File: src/rtl/seg7_scan_display_if.sv
// Byte stream from the UART RX stage into the 7-segment scanner.
// The master drives the byte and its ready level; the slave samples them.
interface seg7_scan_display_if;
    logic [7:0] rx_data;
    logic       rx_valid;

    modport master (
        output rx_data,
        output rx_valid
    );

    modport slave (
        input rx_data,
        input rx_valid
    );
endinterface

File: src/rtl/seg7_scan_display.sv
// ASCII byte stream to scrolling digit buffer, shown on a multiplexed
// common 7-segment display with a registered segment/enable pipeline.
module seg7_scan_display #(
    parameter int NUM_DIGITS = 4,
    parameter int SCAN_DIV   = 30000
) (
    input  logic                    clk,
    input  logic                    reset_n,
    seg7_scan_display_if.slave      rxIf,
    output logic [6:0]              seg,
    output logic [NUM_DIGITS-1:0]   dig_en,
    output logic [4*NUM_DIGITS-1:0] digits
);

    localparam int PW = (SCAN_DIV > 1) ? $clog2(SCAN_DIV) : 1;
    localparam int IW = (NUM_DIGITS > 1) ? $clog2(NUM_DIGITS) : 1;

    localparam logic [3:0] CODE_DASH  = 4'hE;
    localparam logic [3:0] CODE_BLANK = 4'hF;

    logic [PW-1:0]           prescaler;
    logic [IW-1:0]           scanIdx;
    logic                    rxValidD;
    logic [4*NUM_DIGITS-1:0] digitBuf;
    logic [4*NUM_DIGITS-1:0] bufNext;

    logic                    accept;
    logic                    isDigit;
    logic                    isDash;
    logic                    isClear;
    logic                    scanTick;
    logic [3:0]              curCode;
    logic [NUM_DIGITS-1:0]   oneHot;

    function automatic logic [6:0] encodeSeg(input logic [3:0] code);
        logic [6:0] s;
        case (code)
            4'h0:    s = 7'h3F;
            4'h1:    s = 7'h06;
            4'h2:    s = 7'h5B;
            4'h3:    s = 7'h4F;
            4'h4:    s = 7'h66;
            4'h5:    s = 7'h6D;
            4'h6:    s = 7'h7D;
            4'h7:    s = 7'h07;
            4'h8:    s = 7'h7F;
            4'h9:    s = 7'h6F;
            4'hE:    s = 7'h40;
            default: s = 7'h00;
        endcase
        return s;
    endfunction

    // Edge-detect the level-style ready so a held byte is taken once.
    assign accept = rxIf.rx_valid & ~rxValidD;

    assign isDigit = (rxIf.rx_data >= 8'h30) &&
                     (rxIf.rx_data <= 8'h39);
    assign isDash  = (rxIf.rx_data == 8'h2D);
    assign isClear = (rxIf.rx_data == 8'h43) ||
                     (rxIf.rx_data == 8'h63);

    assign scanTick = (prescaler == PW'(SCAN_DIV - 1));

    always_comb begin
        bufNext = digitBuf;
        if (accept) begin
            unique case (1'b1)
                isDigit, isDash: begin
                    for (int k = NUM_DIGITS - 1; k > 0; k--) begin
                        bufNext[4*k +: 4] = digitBuf[4*(k-1) +: 4];
                    end
                    bufNext[3:0] = isDigit ? rxIf.rx_data[3:0]
                                           : CODE_DASH;
                end
                isClear: begin
                    bufNext = {NUM_DIGITS{CODE_BLANK}};
                end
                default: begin
                    bufNext = digitBuf;
                end
            endcase
        end
    end

    always_comb begin
        curCode = CODE_BLANK;
        oneHot  = '0;
        for (int k = 0; k < NUM_DIGITS; k++) begin
            if (scanIdx == IW'(k)) begin
                curCode   = digitBuf[4*k +: 4];
                oneHot[k] = 1'b1;
            end
        end
    end

    always_ff @(posedge clk or negedge reset_n) begin
        if (!reset_n) begin
            rxValidD <= 1'b0;
            digitBuf <= {NUM_DIGITS{CODE_BLANK}};
        end else begin
            rxValidD <= rxIf.rx_valid;
            digitBuf <= bufNext;
        end
    end

    always_ff @(posedge clk or negedge reset_n) begin
        if (!reset_n) begin
            prescaler <= '0;
            scanIdx   <= '0;
        end else if (scanTick) begin
            prescaler <= '0;
            if (scanIdx == IW'(NUM_DIGITS - 1)) begin
                scanIdx <= '0;
            end else begin
                scanIdx <= scanIdx + IW'(1);
            end
        end else begin
            prescaler <= prescaler + PW'(1);
        end
    end

    // Segments and enables come from the same index in the same register
    // stage, so a digit never shows its neighbour's pattern.
    always_ff @(posedge clk or negedge reset_n) begin
        if (!reset_n) begin
            seg    <= 7'h00;
            dig_en <= NUM_DIGITS'(1);
        end else begin
            seg    <= encodeSeg(curCode);
            dig_en <= oneHot;
        end
    end

    assign digits = digitBuf;

endmodule
File: src/flat_wrapper.sv
// flat-port wrapper written by rule: the top's interface ports become plain ports
module seg7_scan_display_flat 
#(
    parameter int NUM_DIGITS = 4,
    parameter int SCAN_DIV   = 30000
)
  (clk, reset_n, seg, dig_en, digits, rxIf_rx_data, rxIf_rx_valid);
  seg7_scan_display_if rxIf_i ();
  input  logic clk;
  input  logic reset_n;
  output logic [6:0] seg;
  output logic [NUM_DIGITS-1:0] dig_en;
  output logic [4*NUM_DIGITS-1:0] digits;
  input wire logic [$bits(rxIf_i.rx_data)-1:0] rxIf_rx_data;
  input wire logic [$bits(rxIf_i.rx_valid)-1:0] rxIf_rx_valid;
  assign rxIf_i.rx_data = rxIf_rx_data;
  assign rxIf_i.rx_valid = rxIf_rx_valid;
  seg7_scan_display #(.NUM_DIGITS(NUM_DIGITS), .SCAN_DIV(SCAN_DIV)) u_core (.clk(clk), .reset_n(reset_n), .rxIf(rxIf_i), .seg(seg), .dig_en(dig_en), .digits(digits));
endmodule
File: config.mk
export PLATFORM = ihp-sg13g2
export DESIGN_NAME = seg7_scan_display_flat
export DESIGN_NICKNAME = d
export VERILOG_FILES = /design/src/rtl/seg7_scan_display_if.sv /design/src/rtl/seg7_scan_display.sv /design/src/flat_wrapper.sv
export SDC_FILE = /design/constraint.sdc
export NUM_CORES = 1
export LEC_CHECK = 0
export ABC_AREA = 1
export ABC_CLOCK_PERIOD_IN_PS = 2300
export BUFFER_PORTS_ARGS = -buffer_cell sg13g2_buf_1
export CELL_PAD_IN_SITES_DETAIL_PLACEMENT = 1
export CELL_PAD_IN_SITES_GLOBAL_PLACEMENT = 2
export CORE_MARGIN = 20
export CORE_UTILIZATION = 29
export DETAILED_ROUTE_END_ITERATION = 6
export GPL_TIMING_DRIVEN = 1
export PLACE_DENSITY = 0.65
export SLEW_MARGIN = 10
export SYNTH_ARGS = -nofsm -noshare
export SYNTH_HDL_FRONTEND = slang
export SYNTH_SLANG_ARGS = --single-unit
export TNS_END_PERCENT = 100
File: constraint.sdc
create_clock -name clk -period 2.3 [get_ports clk]
set_input_delay 0 -clock clk [delete_from_list [all_inputs] [get_ports clk]]
set_output_delay 0 -clock clk [all_outputs]
set_load 0.01 [all_outputs]
File: ihp-sg13g2_excerpts/config.mk
# From ihp-sg13g2/config.mk (excerpt)
# The design's config.mk overrides what is set with ?=.
export DONT_USE_CELLS += \
sg13g2_lgcp_1 \
sg13g2_sighold \
sg13g2_slgcp_1 \
sg13g2_dfrbp_2
export IO_PLACER_V ?= Metal2
export IO_PLACER_H ?= Metal3
export CORE_MARGIN ?= 17.5
export PLACE_DENSITY ?= 0.65
export MIN_ROUTING_LAYER    ?= Metal2
export MAX_ROUTING_LAYER    ?= Metal5
File: ihp-sg13g2_excerpts/tech.lef
# From ihp-sg13g2/lef/sg13g2_tech.lef (excerpt)
LAYER Metal2
  TYPE ROUTING ;
  DIRECTION VERTICAL ;
  PITCH 0.48 ;
  WIDTH 0.20 ;
END Metal2
LAYER Metal3
  TYPE ROUTING ;
  DIRECTION HORIZONTAL ;
  PITCH 0.42 ;
  WIDTH 0.20 ;
END Metal3
LAYER Metal4
  TYPE ROUTING ;
  DIRECTION VERTICAL ;
  PITCH 0.48 ;
  WIDTH 0.20 ;
END Metal4
LAYER Metal5
  TYPE ROUTING ;
  DIRECTION HORIZONTAL ;
  PITCH 0.42 ;
  WIDTH 0.20 ;
END Metal5
# From ihp-sg13g2/lef/sg13g2_stdcell.lef (excerpt)
SITE CoreSite
  CLASS CORE ;
  SIZE 0.48 BY 3.78 ;
END CoreSite
File: ihp-sg13g2_excerpts/setRC.tcl
# From ihp-sg13g2/setRC.tcl (excerpt)
# kohm/um and pF/um, for estimates until the routed wires are extracted.
set_layer_rc -layer Metal2 -resistance 2.53519E-03 -capacitance 1.69121E-04
set_layer_rc -layer Metal3 -resistance 1.54329E-03 -capacitance 1.82832E-04
set_layer_rc -layer Metal4 -resistance 6.31424E-04 -capacitance 1.66454E-04
set_layer_rc -layer Metal5 -resistance 6.84051E-04 -capacitance 8.57431E-05
set_wire_rc -signal -resistance 2.07259E-03 -capacitance 1.73072E-04
set_wire_rc -clock -resistance 2.48603E-03 -capacitance 1.44812E-04
File: ihp-sg13g2_excerpts/cells.lib
/* Parts of the Liberty data used for synthesis and timing (excerpt, values as in the source). It
   holds, for a selection of cell families, the type with the most instances after synthesis of run
   1. It also covers part of the worst setup path after synthesis of run 1. Delay tables are given
   for some arcs of that path. Further tables are examples, with their first few index points only.
   Other cells, attributes and tables are omitted. */
/* ihp-sg13g2/lib/sg13g2_stdcell_typ_1p20V_25C.lib */
library (sg13g2_stdcell_typ_1p20V_25C) {
  delay_model : table_lookup;
  capacitive_load_unit (1,pf);
  leakage_power_unit : "1pW";
  time_unit : "1ns";
  voltage_unit : "1V";
  nom_temperature : 25;
  nom_voltage : 1.2;
  operating_conditions (sg13g2_stdcell_typ_1p20V_25C) {
    process : 1;
    temperature : 25;
    voltage : 1.2;
  }
  lu_table_template (TIMING_DELAY_7x7ds1) {
    variable_1 : input_net_transition;
    variable_2 : total_output_net_capacitance;
  }
  power_lut_template (passive_POWER_7x1ds1) {
    variable_1 : input_transition_time;
  }
  cell (sg13g2_dfrbpq_1) {
    area : 48.9888;
    cell_leakage_power : 510.516;
    pin (Q) {
      direction : "output";
      function : "IQ";
      timing () {
        related_pin : "CLK";
        timing_sense : non_unate;
        timing_type : rising_edge;
        cell_rise (TIMING_DELAY_7x7ds1) {
          index_1 ("0.0186, 0.0966, 0.174, 0.3294, 0.6408, 1.263, 2.5074");
          index_2 ("0.001, 0.0234, 0.039, 0.0648, 0.108, 0.18, 0.3");
          values ( \
            "0.156312, 0.221556, 0.264872, 0.336742, 0.456284, 0.655461, 0.98727", \
            "0.193883, 0.259702, 0.303134, 0.374646, 0.494267, 0.693571, 1.02603", \
            "0.219552, 0.28525, 0.328671, 0.400172, 0.519756, 0.718981, 1.05283", \
            "0.258003, 0.323679, 0.367198, 0.438686, 0.558207, 0.75734, 1.0894", \
            "0.313349, 0.378983, 0.422406, 0.494019, 0.613563, 0.812697, 1.14462", \
            "0.389671, 0.455303, 0.498808, 0.570266, 0.689911, 0.889149, 1.22102", \
            "0.492522, 0.55849, 0.601935, 0.673454, 0.793027, 0.992345, 1.32417" \
          );
        }
      }
    }
    pin (CLK) {
      direction : "input";
      capacitance : 0.00276968;
      internal_power () {
        rise_power (passive_POWER_7x1ds1) {
          index_1 ("0.0186, 0.0966");
          values ( \
            "0.0110468, 0.0106605" \
          );
        }
      }
    }
    pin (D) {
      direction : "input";
      capacitance : 0.00141962;
    }
    pin (RESET_B) {
      direction : "input";
      capacitance : 0.00508666;
    }
    ff (IQ,IQN) {
      clear : "RESET_B'";
      clocked_on : "CLK";
      next_state : "D";
    }
  }
  cell (sg13g2_inv_1) {
    area : 5.4432;
    cell_leakage_power : 63.0032;
    pin (Y) {
      direction : "output";
      function : "!(A)";
    }
    pin (A) {
      direction : "input";
      capacitance : 0.00286745;
    }
  }
  cell (sg13g2_nand2_1) {
    area : 7.2576;
    cell_leakage_power : 81.2456;
    pin (Y) {
      direction : "output";
      function : "!(A*B)";
    }
    pin (A) {
      direction : "input";
      capacitance : 0.00288593;
    }
    pin (B) {
      direction : "input";
      capacitance : 0.00297812;
    }
  }
  cell (sg13g2_nand3_1) {
    area : 9.072;
    pin (Y) {
      direction : "output";
      function : "!(A*B*C)";
      timing () {
        related_pin : "A";
        timing_sense : negative_unate;
        timing_type : combinational;
        cell_fall (TIMING_DELAY_7x7ds1) {
          index_1 ("0.0186, 0.0966, 0.174, 0.3294, 0.6408, 1.263, 2.5074");
          index_2 ("0.001, 0.0234, 0.039, 0.0648, 0.108, 0.18, 0.3");
          values ( \
            "0.0439296, 0.180243, 0.273306, 0.426913, 0.684112, 1.11264, 1.82685", \
            "0.0694206, 0.217081, 0.310674, 0.464647, 0.722055, 1.15111, 1.86538", \
            "0.0856332, 0.252329, 0.347774, 0.502035, 0.759518, 1.18809, 1.90242", \
            "0.108146, 0.311207, 0.416124, 0.575859, 0.834069, 1.2623, 1.97746", \
            "0.140848, 0.401689, 0.527262, 0.708536, 0.98259, 1.41476, 2.12781", \
            "0.187646, 0.531913, 0.692326, 0.915855, 1.23504, 1.70455, 2.43509", \
            "0.254861, 0.712685, 0.926169, 1.21319, 1.61689, 2.17871, 2.99382" \
          );
        }
      }
    }
    pin (A) {
      direction : "input";
      capacitance : 0.00287977;
    }
    pin (B) {
      direction : "input";
      capacitance : 0.00300949;
    }
    pin (C) {
      direction : "input";
      capacitance : 0.00297917;
    }
  }
  cell (sg13g2_nor2_1) {
    area : 7.2576;
    cell_leakage_power : 82.9235;
    pin (Y) {
      direction : "output";
      function : "!(A+B)";
    }
    pin (A) {
      direction : "input";
      capacitance : 0.00304068;
    }
    pin (B) {
      direction : "input";
      capacitance : 0.00291906;
    }
  }
  cell (sg13g2_nor3_2) {
    area : 16.3296;
    pin (Y) {
      direction : "output";
      function : "!(A+B+C)";
      timing () {
        related_pin : "C";
        timing_sense : negative_unate;
        timing_type : combinational;
        cell_rise (TIMING_DELAY_7x7ds1) {
          index_1 ("0.0186, 0.0966, 0.174, 0.3294, 0.6408, 1.263, 2.5074");
          index_2 ("0.001, 0.0468, 0.078, 0.1296, 0.216, 0.36, 0.6");
          values ( \
            "0.0462979, 0.253526, 0.390759, 0.617562, 0.997037, 1.62928, 2.68308", \
            "0.0695274, 0.282839, 0.420789, 0.648393, 1.02916, 1.66096, 2.71514", \
            "0.0837911, 0.313448, 0.451341, 0.678827, 1.05892, 1.69223, 2.74592", \
            "0.103388, 0.372808, 0.514885, 0.74282, 1.1224, 1.75539, 2.80949", \
            "0.131708, 0.469908, 0.631673, 0.872589, 1.25616, 1.88833, 2.94145", \
            "0.171893, 0.606864, 0.806901, 1.08925, 1.50625, 2.1514, 3.20189", \
            "0.229713, 0.794729, 1.05377, 1.40776, 1.91268, 2.63493, 3.73142" \
          );
        }
      }
    }
    pin (A) {
      direction : "input";
      capacitance : 0.00575969;
    }
    pin (B) {
      direction : "input";
      capacitance : 0.0057518;
    }
    pin (C) {
      direction : "input";
      capacitance : 0.00557185;
    }
  }
  cell (sg13g2_o21ai_1) {
    area : 9.072;
    cell_leakage_power : 126.64;
    pin (Y) {
      direction : "output";
      function : "!((A1+A2)*B1)";
    }
    pin (A1) {
      direction : "input";
      capacitance : 0.00337155;
    }
    pin (A2) {
      direction : "input";
      capacitance : 0.0033406;
    }
    pin (B1) {
      direction : "input";
      capacitance : 0.00320963;
    }
  }
}
* After elaboration in Yosys (flattened, before gate mapping)
Memories as Yosys holds them, arrays and structs flattened. A register that Yosys moved wholly into a read port is not among the register bits.
Index checks and enable logic that the tools add are counted.
** Cells by class
- Add/sub/neg operators :: 2
- Mux-type cells :: 12
- Order comparisons :: 2
- Equality and inequality tests :: 7
- Reductions and logical operators :: 7
- Bitwise operators :: 2
** Operator list (count)
- $pmux W16 S2 :: 1
- $mux W4 :: 5
- $eq A8 B7 Y1 const B :: 2
- $add A15 B1 Y15 const B :: 1
- $eq A15 B15 Y1 const B :: 1
- $mux W15 :: 1
- $eq A8 B6 Y1 const B :: 1
- $ge A8 B6 Y1 const B :: 1
- $le A8 B6 Y1 const B :: 1
- $eq A2 B2 Y1 const B :: 2
- $mux W1 :: 4
- $add A2 B1 Y2 const B :: 1
- $eq A2 B1 Y1 const B :: 1
- $logic_not A2 Y1 :: 1
- $mux W2 :: 1
- $reduce_and A2 Y1 :: 1
- $reduce_bool A2 Y1 :: 1
- $reduce_or A2 Y1 :: 1
- $and A1 B1 Y1 :: 1
- $logic_and A1 B1 Y1 :: 1
- $logic_not A1 Y1 :: 1
- $logic_or A1 B1 Y1 :: 1
- $not A1 Y1 :: 1
** Word-level totals
- Flip-flop bits (word level) :: 38
- Input port bits :: 11
- Memories kept :: 1
- Memory bits (read-only) :: 112
- Output and inout bits :: 27
- Logic and storage cells :: 38
** Memory list
- (name not given) :: words 16, width 7, read ports 1, clocked after Yosys merged registers in 1, write ports 0, line seg7_scan_display.sv:37 : case (code)

* Depth between registers and ports, before layout
Gate-level depths: netlist of run 1.
- Word-level depth :: 5
- Mapped depth :: 10

* Least setup slack after synthesis of run 1
OpenSTA, ideal clock, no wires.
- Path type :: flip-flop to flip-flop
- Start :: reg u_core.prescaler[0]
- End :: reg u_core.prescaler[13]
- Cell stages (with the launch flop) :: 9
- Buffers on the path :: 0
- Arrival time :: 1.056 ns
- Setup slack :: 1.126 ns
- Library setup time :: 0.118 ns
- Cell sequence :: dfrbpq_1 > nand2_2 > nor3_2 > nand4_1 > nor3_2 > nand3_1 > nor3_1 > nor2b_1 > nor2_2
** Between the ends
- Word-level cells in the longest chain between the ends :: 2
- Elaborated cells on any way between the ends :: 3
- Those cells by class :: add/sub: 1; eq/ne: 1; mux: 1
** RTL lines
- from (decl) :: line seg7_scan_display.sv:21 : logic [PW-1:0] prescaler;
- from (signal assigned) :: line seg7_scan_display.sv:119 : prescaler <= prescaler + PW'(1);
- $add A15 B1 Y15 / $eq A15 B15 Y1 (equally long branches) :: line seg7_scan_display.sv:119, seg7_scan_display.sv:63
- $mux W15 (*) :: line seg7_scan_display.sv:111 : end else if (scanTick) begin
Mark *: on every way between the ends. The rest lies on a longest branch, timed or not.
A chain may end at the register's enable or synchronous reset.

* Worst setup path after layout of run 1
- Start :: in rxIf_rx_data[2]
- End :: reg u_core.digitBuf[15] (netlist: u_core.digits[15])
** Between the ends
- Word-level cells in the longest chain between the ends :: 5
- Elaborated cells on any way between the ends :: 11
- Those cells by class :: order compare: 2; eq/ne: 3; mux: 1; reduce/logical: 5
** RTL lines
- from (decl) :: line flat_wrapper.sv:14 : input wire logic [$bits(rxIf_i.rx_data)-1:0] rxIf_rx_data;
- $ge A8 B6 Y1 / $le A8 B6 Y1 (equally long branches) :: line seg7_scan_display.sv:57, seg7_scan_display.sv:58
- $logic_and A1 B1 Y1 :: line seg7_scan_display.sv:57 : assign isDigit = (rxIf.rx_data >= 8'h30) &&
- $reduce_or A2 Y1 :: line seg7_scan_display.sv:68 : unique case (1'b1)
- $reduce_bool A2 Y1 (no source line)
- $reduce_and A2 Y1 (no source line)
- to (signal assigned) :: line seg7_scan_display.sv:100 : digitBuf <= {NUM_DIGITS{CODE_BLANK}};
- to (signal assigned) :: line seg7_scan_display.sv:103 : digitBuf <= bufNext;
- to (decl) :: line seg7_scan_display.sv:24 : logic [4*NUM_DIGITS-1:0] digitBuf;
Parallel ways exist; a longest one is shown, timed or not.

* Use of the excerpt's cells after synthesis of run 1
** Instances and area
- inv_1 :: count 48, area of all instances 261.3 um2
- dfrbpq_1 :: count 45, area of all instances 2204.5 um2
- o21ai_1 :: count 33, area of all instances 299.4 um2
- nand2_1 :: count 26, area of all instances 188.7 um2
- nand3_1 :: count 22, area of all instances 199.6 um2
- nor2_1 :: count 18, area of all instances 130.6 um2
- nor3_2 :: count 2, area of all instances 32.7 um2
- types not in the excerpt (15) :: count 49, area of all instances 500.7 um2
- all cells :: count 243, area of all instances 3817.4 um2

* Worst setup path after synthesis of run 1, arc by arc
OpenSTA, ideal clock, no wires.
** Start of the path
- Path type :: flip-flop to flip-flop
- Launch clock arrival :: 0.0000 ns
** Arcs
- dfrbpq_1 :: timing arc CLK to Q, transitions rise to rise, slew at the input 0.0000 ns, load capacitance 0.0172 pF, arc delay 0.1944 ns
- nand2_2 :: timing arc B to Y, transitions rise to fall, slew at the input 0.0794 ns, load capacitance 0.0105 pF, arc delay 0.0748 ns
- nor3_2 :: timing arc C to Y, transitions fall to rise, slew at the input 0.0515 ns, load capacitance 0.0119 pF, arc delay 0.1061 ns
- nand4_1 :: timing arc A to Y, transitions rise to fall, slew at the input 0.1139 ns, load capacitance 0.0133 pF, arc delay 0.1913 ns
- nor3_2 :: timing arc C to Y, transitions fall to rise, slew at the input 0.1867 ns, load capacitance 0.0089 pF, arc delay 0.1255 ns
- nand3_1 :: timing arc A to Y, transitions rise to fall, slew at the input 0.1150 ns, load capacitance 0.0135 pF, arc delay 0.1584 ns
- nor3_1 :: timing arc C to Y, transitions fall to rise, slew at the input 0.1437 ns, load capacitance 0.0030 pF, arc delay 0.1090 ns
- nor2b_1 :: timing arc A to Y, transitions rise to fall, slew at the input 0.0967 ns, load capacitance 0.0055 pF, arc delay 0.0584 ns
- nor2_2 :: timing arc B to Y, transitions fall to rise, slew at the input 0.0392 ns, load capacitance 0.0014 pF, arc delay 0.0378 ns
** End of the path
- Arrival time :: 1.0557 ns
- Data required time :: 2.1817 ns
- Setup slack :: 1.1260 ns

==> Flow_metrics.wiki, run 1 <==
{| class="wikitable"
! Metric !! Value
|-
| Outcome || finished, final reports clean
|-
| Count of boundary I/O pins || 38
|-
| Synth cell types || 22
|-
| Yosys top cell area share || 57.7%
|-
| Clock input transition at the sequential cells of the worst setup and hold paths || 0.04 ns
|-
| Number of DRC markers after the initial detailed-route iteration || 51
|-
| Synth area leader || sg13g2_dfrbpq_1
|-
| Dpl hpwl || 5.50 mm
|-
| Clock latency on the worst-skew pair || 0.24 ns
|-
| Max-fanout violation count || 0
|-
| Vias after detailed routing || 1764
|-
| Slew of the pin with the lowest slew margin || 0.403 ns
|-
| Total number of yosys warnings || 1
|-
| Filler cell count in the final layout || 909
|-
| Mean Syn Cell Area || 15.7 µm²
|-
| Synth top area cells || sg13g2_dfrbpq_1, sg13g2_o21ai_1, sg13g2_inv_1, sg13g2_nand3_1, sg13g2_nand2_1
|-
| Endpoint required time on the critical path || 2.40 ns
|-
| Cells along the critical path || dlygate4sd3_1, buf_1, nor3_1, nand4_1, nand3_1, nand2_1, inv_2, buf_1, buf_1, nand3_1, o21ai_1
|-
| Count of antenna-violating nets left after detailed routing || 0
|-
| Number of detailed-route iterations in the first pass || 4
|-
| Pre-CTS setup slack || 0.669 ns
|-
| Post-route worst setup slack || 0.627 ns
|-
| Cell type group with the largest total delay on the critical path || buffers and inverters
|-
| Total grt overflow || 0
|-
| Final nets || 312
|-
| Hold buffers post-CTS || 4
|-
| Area enclosed by the die boundary || 23900 µm²
|-
| CP Max Fanout || 8
|-
| Seq cells post-synth || 45
|-
| Final critical-path required period || 1.67 ns
|-
| Post-cts sizing count || 0
|-
| Relative slew margins || 83.9%
|-
| Number of buffers and inverters on the critical path || 5
|-
| Max-cap violation count || 0
|-
| Total Negative Setup Slacks || 0 ns
|-
| Area growth from synthesis to final layout || 13.6%
|-
| Proportion of layout cells with a drive suffix above 1 || 5.30%
|-
| Slowest cell delay on critical path || 0.36 ns
|-
| Post-CTS Setup Bufs || 0
|-
| TritonCTS clock tree || done
|-
| Final routed wirelength across all metal layers || 7.03 mm
|-
| Number of global-route vias before repair || 1910
|-
| Buffer depth of the longest clock path || 2
|-
| Count of endpoints failing hold in the final timing report || 0
|-
| GRT Resource Usage Total || 4.34%
|-
| Power density relative to cell area || 399 nW/µm²
|-
| Count of input and output buffers || 37
|-
| Sequential share of the synthesized area || 57.7%
|-
| Count of final max-slew check failures || 0
|-
| Antenna cells || 0
|-
| Worst setup path category || in2reg
|-
| Nature of the critical path endpoint || register
|-
| Cell with the most instances on the worst path || sg13g2_buf_1
|-
| Total leakage power || 503 nW
|-
| Placed cell areas || 4130 µm²
|-
| Clock net sink count || 45
|-
| Hold Crit Class || in2reg
|-
| Max Freq || 598 MHz
|-
| Mapped Nets || 254
|-
| Overall die height || 155 µm
|-
| Placed insts || 286
|-
| Master of the slowest instance on the critical path || sg13g2_nand4_1
|-
| Final std cell area, no fill || 4340 µm²
|-
| WP data arrival || 1.77 ns
|-
| Antenna violations before repair || 0
|-
| Non-filler instance count after layout || 302
|-
| Routed wire length per instance || 23.3 µm
|-
| CTS H-tree depth || 3
|-
| Wire length of the first global-routing pass || 11.6 mm
|-
| Tap cell count || 0
|-
| Core Area || 12500 µm²
|-
| Root buf cell || sg13g2_buf_4
|-
| Standard-cell rows || 29
|-
| Overall die width || 155 µm
|-
| Number of DRC violations after detailed routing || 0
|-
| RSZ-0062 raised after global routing || no
|-
| Period utilization || 72.7%
|-
| Number of instances in the synthesized netlist || 243
|-
| Final number of setup-violating endpoints || 0
|-
| Weighted congestion reported at the end of routability-driven placement || 0.516
|-
| Worst clock skew || 0.00493 ns
|-
| Maximum number of pins on one net before global-route repair || 9
|-
| Syn Std Cell Area || 3820 µm²
|-
| Worst-case vdd ir drop || 0.00544 V
|-
| Startpoint type of the worst setup path || input pin
|-
| Number of buffers inserted during clock tree synthesis || 9
|-
| Total power draw || 0.00173 W
|-
| Effective utilization at floorplan || 30.5%
|-
| Vias per cell || 5.84
|}
-- final timing paths --
| path | startpoint | to | slack [ns] | cells after the start |
|---|---|---|---|---|
| min in group asynchronous | reset_n | u_core.dig_en[3]$_DFF_PN0_ | 0.06 | 1 |
| min | rxIf_rx_data[0] | u_core.digits[0]$_DFFE_PN1P_ | 0.02 | 4 |
| max in group asynchronous | reset_n | u_core.prescaler[8]$_DFF_PN0_ | 1.58 | 4 |
| max reg2reg | u_core.scanIdx[1]$_DFFE_PN0P_ | u_core.seg[1]$_DFF_PN0_ | 0.84 | 8 |
| min reg2reg | u_core.prescaler[3]$_DFF_PN0_ | u_core.prescaler[3]$_DFF_PN0_ | 0.28 | 1 |
| max | rxIf_rx_data[2] | u_core.digits[15]$_DFFE_PN1P_ | 0.63 | 11 |
-- cells in the final DEF (no fill, tap or decap), drive strengths merged, types with 5 or more instances in the layout --
cell type	instances
dfrbpq	45
inv	52
nand4	8
nand2	27
a21oi	6
buf	56
nand3	22
nor3	13
nor2	20
o21ai	33
xnor2	5
-- cells in the mapped netlist (all sizes together) --
| cell type | number |
|---|---|
| o21ai | 33 |
| nor3 | 13 |
| inv | 49 |
| nand3 | 22 |
| and2 | 1 |
| xor2 | 1 |
| a22oi | 2 |
| nand4 | 8 |
| nor4 | 2 |
| nor2b | 4 |
| nand2b | 1 |
| buf | 4 |
| a21oi | 6 |
| dfrbpq | 45 |
| nor2 | 20 |
| xnor2 | 5 |
| nand2 | 27 |
-- cell type report --
cell class                      count  area [µm²]  area share [%]
Clock inverter                      3        16.3           0.376
Clock buffer                        9         131            3.01
Timing Repair Buffer               51         408            9.41
Multi-Input combinational cell    145        1310            30.2
Inverter                           49         269            6.19
Sequential cell                    45        2200            50.8
-- cell families (layout without fill, tap and decap cells) --
kind of cell           Yosys count  after routing  share of synthesized area, %
AND/OR/NAND/NOR                 98             98                          22.2
buffers and inverters           53            112                          7.94
XOR/XNOR                         6              6                          2.28
flip-flops                      45             45                          57.7
AO/OA/AOI/OAI                   41             41                          9.84
-- metrics by stage --
stage               utilization, %  hold WS, ns
global route                  34.6       0.0239
CTS                           34.6       0.0174
floorplan                        -       0.0322
global placement              32.9       0.0975
finish                        34.6       0.0179
detailed placement            32.9        0.104
-- power by group --
part	internal, W	switching, W
Sequential	0.00117	0.0000230
Combinational	0.0000780	0.000135
Clock	0.000148	0.000179
Total	0.00139	0.000337
-- worst min-delay path: stages --
cell            delay (ns)
sg13g2_buf_1          0.06
sg13g2_nand2_1        0.06
sg13g2_nand3_1        0.05
sg13g2_o21ai_1        0.04
-- registers in the layout, summed over array words and instances, names as in the netlist --
| signal | count |
|---|---|
| u_core.dig_en | 4 |
| u_core.scanIdx | 2 |
| u_core.seg | 7 |
| u_core.prescaler | 15 |
| u_core.rxValidD | 1 |
| u_core.digits | 16 |
-- metal layers --
metal   global-route usage [%]  wire (µm)  vias up  part of all wire (%)
Metal3                    7.63       3500        4                    50
Metal5                       0          0        -                     0
Metal1                       -          -      946                     -
Metal4                       0         25        0                  0.36
Metal2                    9.99       3510      814                    50
Power figures use the tool's default switching activity.
==> run 2: changes to the inputs <==
- ABC_CLOCK_PERIOD_IN_PS: 2300 -> 1600
- clock period: 2.3 -> 1.6 ns (I/O delays scaled with it)
==> Flow_metrics.wiki, run 2 (synthesis gave the netlist of run 1 again) <==
{| class="wikitable"
! Metric !! Value
|-
| Number of buffers inserted during clock tree synthesis || 9
|-
| P_int || 0.00200 W
|-
| Antenna cells || 0
|-
| Sequential cell fraction of total power || 68.9%
|-
| Antenna violations before repair || 0
|-
| Relative slew margins || 88.8%
|-
| Clock net sink count || 45
|-
| Max Freq || 734 MHz
|-
| Buffer depth of the longest clock path || 2
|-
| Worst setup path category || reg2reg
|-
| Effective utilization at floorplan || 30.5%
|-
| Count of endpoints failing hold in the final timing report || 0
|-
| RSZ-0062 raised after global routing || no
|-
| Most frequent cells in the layout || sg13g2_buf_1, sg13g2_inv_1, sg13g2_dfrbpq_1
|-
| Total grt overflow || 0
|-
| Net Sw Frac || 19.4%
|-
| Final nets || 321
|-
| Area enclosed by the die boundary || 23900 µm²
|-
| Register area || 2200 µm²
|-
| Wire length the detailed router placed on Metal2 || 3.86 mm
|-
| Filler cell count in the final layout || 923
|-
| Total leakage power || 493 nW
|-
| Clock share of power || 18.6%
|-
| Number of DRC markers after the initial detailed-route iteration || 89
|-
| Routed wire length per instance || 23.8 µm
|-
| Slew of the pin with the lowest slew margin || 0.282 ns
|-
| Worst-case vdd ir drop || 0.00642 V
|-
| WP data arrival || 1.48 ns
|-
| Non-filler instance count after layout || 311
|-
| Final critical-path required period || 1.36 ns
|-
| Maximum number of pins on one net before global-route repair || 9
|-
| Overall die height || 155 µm
|-
| Detail Route Metal4 WL || 43 µm
|-
| Number of global-route vias before repair || 2038
|-
| Worst clock skew || 0.00545 ns
|-
| Count of boundary I/O pins || 38
|-
| Endpoint required time on the critical path || 1.71 ns
|-
| Final routed wirelength across all metal layers || 7.40 mm
|-
| GRT Resource Usage Total || 4.62%
|-
| Core Area || 12500 µm²
|-
| Post-CTS Setup Bufs || 0
|-
| Clock input transition at the sequential cells of the worst setup and hold paths || 0.05 ns
|-
| Total Negative Setup Slacks || 0 ns
|-
| Nature of the critical path endpoint || register
|-
| Number of detailed-route iterations in the first pass || 4
|-
| Count of final max-slew check failures || 0
|-
| TritonCTS clock tree || done
|-
| Overall die width || 155 µm
|-
| Max-cap violation count || 0
|-
| Multi-input gate area in the final layout || 1310 µm²
|-
| Power density relative to cell area || 563 nW/µm²
|-
| Proportion of layout cells with a drive suffix above 1 || 5.47%
|-
| Total net switching power || 0.000482 W
|-
| Weighted congestion reported at the end of routability-driven placement || 0.516
|-
| Max-fanout violation count || 0
|-
| Outcome || finished, final reports clean
|-
| Area growth from synthesis to final layout || 15.7%
|-
| Clock latency on the worst-skew pair || 0.23 ns
|-
| Number of DRC violations after detailed routing || 0
|-
| Period utilization || 85.1%
|-
| Count of antenna-violating nets left after detailed routing || 0
|-
| Startpoint type of the worst setup path || register
|-
| Hold Crit Class || in2async
|-
| CTS H-tree depth || 3
|-
| Root buf cell || sg13g2_buf_4
|-
| Placed insts || 294
|-
| Max reg flops || 16
|-
| Final number of setup-violating endpoints || 0
|-
| Vias after detailed routing || 1782
|-
| Standard-cell rows || 29
|-
| Part of the power in combinational logic || 12.5%
|-
| CP Max Fanout || 8
|-
| Dpl hpwl || 5.83 mm
|-
| Tap cell count || 0
|-
| Metal3 WL post-DR || 3.50 mm
|-
| Count of input and output buffers || 37
|-
| Commonest non-fill, non-tap cell in the layout || sg13g2_buf_1
|-
| Vias per cell || 5.73
|-
| Wire length of the first global-routing pass || 12.5 mm
|}
run 2: cell types whose count changed in the layout (fill, tap and decap cells not counted):
cell                  before  now
sg13g2_buf_1              46   54
sg13g2_nand2_2             1    2
sg13g2_nand2_1            26   25
sg13g2_dlygate4sd3_1       4    5
run 2: what timing repair did:
item / in CTS / in global routing
hold endpoints to repair: 5 / 0
hold buffers: 5 / 0
setup endpoints to repair: 0 / 6
gates resized for setup: 0 / 1
run 2: critical path, stage by stage, from the launching register on:
cell and delay [ns]:
sg13g2_dfrbpq_1 0.26, sg13g2_inv_1 0.15, sg13g2_nand2_2 0.11, sg13g2_o21ai_1 0.11
sg13g2_nand2_1 0.07, sg13g2_o21ai_1 0.12, sg13g2_nand2_1 0.12, sg13g2_nand2_1 0.05
sg13g2_nand2_1 0.08, sg13g2_o21ai_1 0.07, sg13g2_nand2b_1 0.09
run 2: metal layers:
layer | track usage, % | share of wire (%) | up-vias
Metal2 | 11.3 | 52 | 814
Metal5 | 0 | 0 | -
Metal1 | - | - | 962
Metal4 | 0 | 0.58 | 0
Metal3 | 7.61 | 47 | 6
run 2: power by group through the flow:
stage,clock network (W),logic [W],registers [W]
floorplan,0,0.000161,0.00173
global placement,0,0.000317,0.00173
detailed placement,0,0.000318,0.00173
CTS,0.000486,0.000328,0.00171
global route,0.000526,0.000364,0.00172
finish,0.000462,0.000312,0.00171
run 2: area by class of cell:
class	count	share of cell area [%]
clock inverters	3	0.370
multi-input cells	145	29.7
inverters	49	6.08
repair buffers	60	10.9
flip-flops and latches	45	49.9
clock buffers	9	2.96
run 2: worst paths after layout:
| path | start | end | slack, ns | depth (start not counted) |
|---|---|---|---|---|
| worst min register to register | u_core.prescaler[3]$_DFF_PN0_ | u_core.prescaler[3]$_DFF_PN0_ | 0.29 | 1 |
| max in group asynchronous | reset_n | u_core.prescaler[10]$_DFF_PN0_ | 1.07 | 3 |
| worst max register to register | u_core.scanIdx[1]$_DFFE_PN0P_ | u_core.seg[1]$_DFF_PN0_ | 0.24 | 10 |
| worst min-delay path | reset_n | u_core.prescaler[0]$_DFF_PN0_ | 0.05 | 1 |
| worst max-delay path | u_core.scanIdx[1]$_DFFE_PN0P_ | u_core.seg[1]$_DFF_PN0_ | 0.24 | 10 |
| min in group clk | rxIf_rx_data[4] | u_core.digits[2]$_DFFE_PN1P_ | 0.10 | 5 |
run 2: stage by stage:
stage                     total power (W)  worst slack (ns)  hold WS [ns]  utilization (%)  instance area (µm²)
after floorplan                   0.00189             0.426        0.0322                -                 3820
after global placement            0.00205             0.192        0.0959             33.4                 4180
after detailed placement          0.00205             0.204         0.101             33.4                 4180
after CTS                         0.00253             0.175        0.0530             35.2                 4410
after global routing              0.00261            0.0179        0.0505             35.3                 4420
final                             0.00249             0.238        0.0467             35.3                 4420
==> run 3: changes to the inputs <==
- ABC_AREA: 1 -> default
- PLACE_DENSITY: 0.65 -> 0.62
==> Flow_metrics.wiki, run 3 <==
{| class="wikitable"
! Metric !! Value
|-
| Outcome || finished, final reports clean
|-
| Tap cell count || 0
|-
| Mapped Nets || 224
|-
| Worst min-delay path startpoint || rxIf_rx_data[0]
|-
| Primary flip-flop cell chosen by synthesis mapping || sg13g2_dfrbpq_1
|-
| Slew of the pin with the lowest slew margin || 0.234 ns
|-
| Worst clock skew || 0.00722 ns
|-
| Synth area leader || sg13g2_dfrbpq_1
|-
| Total grt overflow || 0
|-
| Total Negative Setup Slacks || 0 ns
|-
| Worst hold stages || 4
|-
| Number of buffers inserted during clock tree synthesis || 9
|-
| Most frequently used cell type in the post-synthesis netlist || sg13g2_dfrbpq_1
|-
| Clock latency on the worst-skew pair || 0.23 ns
|-
| Wire length of the first global-routing pass || 11.0 mm
|-
| Routed wire length per instance || 24.5 µm
|-
| Seq cells post-synth || 45
|-
| Number of buffers and inverters on the critical path || 0
|-
| Number of detailed-route iterations in the first pass || 3
|-
| Dpl hpwl || 5.17 mm
|-
| Area enclosed by the die boundary || 24500 µm²
|-
| Depth of the worst register-to-register path || 5
|-
| Slowest cell delay on critical path || 0.38 ns
|-
| Root buf cell || sg13g2_buf_4
|-
| Startpoint type of the worst setup path || register
|-
| CP Max Fanout || 7
|-
| Number of global-route vias before repair || 1839
|-
| Commonest non-fill, non-tap cell in the layout || sg13g2_buf_1
|-
| Syn Std Cell Area || 3940 µm²
|-
| Count of input and output buffers || 37
|-
| Max-fanout violation count || 0
|-
| Cells along the critical path || mux4_1, and2_1, and2_1, or2_1, a22oi_1
|-
| Vias after detailed routing || 1553
|-
| Placed cell areas || 4170 µm²
|-
| Vias per cell || 5.73
|-
| Sequential share of the synthesized area || 55.9%
|-
| TritonCTS clock tree || done
|-
| Final number of setup-violating endpoints || 0
|-
| Cell type group with the largest total delay on the critical path || multiplexers
|-
| Yosys top cell area share || 55.9%
|-
| Area growth from synthesis to final layout || 10.8%
|-
| Synth cell types || 32
|-
| Final routed wirelength across all metal layers || 6.65 mm
|-
| Most instantiated cells after synthesis || sg13g2_dfrbpq_1, sg13g2_nand2_1, sg13g2_inv_1, sg13g2_o21ai_1, sg13g2_xnor2_1
|-
| Weighted congestion reported at the end of routability-driven placement || 0.510
|-
| Proportion of layout cells with a drive suffix above 1 || 8.12%
|-
| Total leakage power || 542 nW
|-
| Count of boundary I/O pins || 38
|-
| Reg-to-reg critical path endpoint || u_core.seg[0]$_DFF_PN0_
|-
| Total number of yosys warnings || 1
|-
| GRT Resource Usage Total || 3.99%
|-
| Final critical-path required period || 1.18 ns
|-
| Endpoint of the worst hold path || u_core.digits[0]$_DFFE_PN1P_
|-
| Overall die height || 157 µm
|-
| Final std cell area, no fill || 4370 µm²
|-
| Most frequent cells in the layout || sg13g2_buf_1, sg13g2_dfrbpq_1, sg13g2_nand2_1
|-
| Count of endpoints failing hold in the final timing report || 0
|-
| Relative slew margins || 90.7%
|-
| Max Freq || 844 MHz
|-
| CTS H-tree depth || 3
|-
| Nature of the critical path endpoint || register
|-
| Count of antenna-violating nets left after detailed routing || 0
|-
| Number of instances in the synthesized netlist || 213
|-
| Mean Syn Cell Area || 18.5 µm²
|-
| Maximum number of pins on one net before global-route repair || 9
|-
| Hold Crit Class || in2reg
|-
| Period utilization || 74.0%
|-
| Worst reg2reg startpoint || u_core.scanIdx[0]$_DFFE_PN0P_
|-
| WP data arrival || 1.29 ns
|-
| Power density relative to cell area || 525 nW/µm²
|-
| Master of the slowest instance on the critical path || sg13g2_mux4_1
|-
| Standard-cell rows || 30
|-
| Effective utilization at floorplan || 29.9%
|-
| Worst setup path category || reg2reg
|-
| RSZ-0062 raised after global routing || no
|-
| Max-cap violation count || 0
|-
| Number of DRC markers after the initial detailed-route iteration || 63
|-
| Core Area || 13200 µm²
|-
| Final nets || 281
|-
| Hold Slack || 0.0540 ns
|-
| Endpoint required time on the critical path || 1.70 ns
|-
| Max reg flops || 16
|-
| Count of final max-slew check failures || 0
|-
| Antenna cells || 0
|-
| Post-CTS Setup Bufs || 0
|-
| Worst-case vdd ir drop || 0.00286 V
|-
| Buffer depth of the longest clock path || 2
|-
| Antenna violations before repair || 0
|-
| Synth top area cells || sg13g2_dfrbpq_1, sg13g2_nand2_1, sg13g2_o21ai_1, sg13g2_xnor2_1, sg13g2_mux4_1
|-
| R2R Setup Slk || 0.42 ns
|-
| Clock net sink count || 45
|-
| Clock input transition at the sequential cells of the worst setup and hold paths || 0.04 ns
|-
| Number of DRC violations after detailed routing || 0
|-
| Overall die width || 157 µm
|-
| Cell with the most instances on the worst path || sg13g2_and2_1
|}
## run 3: changes by cell type after synthesis, moves of 5 or more
cell	before	now
sg13g2_nor3_1	11	4
sg13g2_inv_1	48	24
sg13g2_nor2_1	18	11
sg13g2_nand3_1	22	4
sg13g2_nand2_2	1	6
sg13g2_xnor2_1	5	12
sg13g2_o21ai_1	33	20
sg13g2_xor2_1	1	6
## run 3: how the worst max path moves through the flow
stage                                   from                            to  cells after the start
4_1_cts        u_core.scanIdx[0]$_DFFE_PN0P_       u_core.seg[0]$_DFF_PN0_                      5
3_5_place_dp   u_core.scanIdx[0]$_DFFE_PN0P_       u_core.seg[0]$_DFF_PN0_                      5
2_1_floorplan  u_core.scanIdx[0]$_DFFE_PN0P_       u_core.seg[0]$_DFF_PN0_                      6
3_3_place_gp   u_core.scanIdx[0]$_DFFE_PN0P_       u_core.seg[0]$_DFF_PN0_                      5
6_report       u_core.scanIdx[0]$_DFFE_PN0P_       u_core.seg[0]$_DFF_PN0_                      5
5_1_grt                      rxIf_rx_data[2]  u_core.digits[1]$_DFFE_PN1P_                      8
## run 3: power by group
group / internal [W] / switching, W
clock network: 0.000212 / 0.000249
logic: 0.0000864 / 0.000114
registers: 0.00160 / 0.0000284
total: 0.00190 / 0.000391
## run 3: final cells by class
type                    count  area [µm²]
clock buffers               9         131
fillers                   947        8800
clock inverters             3        16.3
inverters                  24         131
repair buffers             54         423
multi-input cells         136        1460
flip-flops and latches     45        2200
## run 3: cells by family after synthesis
| kind of cell | count (synthesis) | share of synthesized area [%] |
|---|---|---|
| flops | 45 | 55.9 |
| simple gates | 87 | 20.0 |
| xor+xnor | 18 | 6.63 |
| buf+inv | 32 | 6.95 |
| mux | 4 | 3.87 |
| compound gates | 27 | 6.63 |
## run 3: layer usage
metal | global-route usage [%] | up-vias | routed length (µm)
Metal3 | 6.60 | 6 | 3130
Metal4 | 0 | 0 | 48
Metal1 | - | 852 | -
Metal5 | 0 | - | 0
Metal2 | 9.69 | 695 | 3470
## run 3: worst reg2reg max path: stages (launching register included)
cell and delay [ns]:
sg13g2_dfrbpq_1 0.31, sg13g2_mux4_1 0.38, sg13g2_and2_1 0.12, sg13g2_and2_1 0.08, sg13g2_or2_1 0.10, sg13g2_a22oi_1 0.07
## run 3: timing repair
item | 4_1_cts | 5_1_grt
endpoints found under the setup margin | 0 | 0
hold buffers | 3 | 0
gates resized for setup | 0 | 0
hold endpoints to repair | 3 | 0
## run 3: through the flow
| stage | instances | setup WS [ns] | total power [W] | utilization [%] |
|---|---|---|---|---|
| floorplan | 213 | 0.549 | 0.00176 | - |
| global placement | 256 | 0.464 | 0.00186 | 31.7 |
| detailed placement | 256 | 0.423 | 0.00186 | 31.7 |
| CTS | 271 | 0.410 | 0.00233 | 33.2 |
| global route | 271 | 0.331 | 0.00239 | 33.2 |
| finish | 271 | 0.416 | 0.00229 | 33.2 |
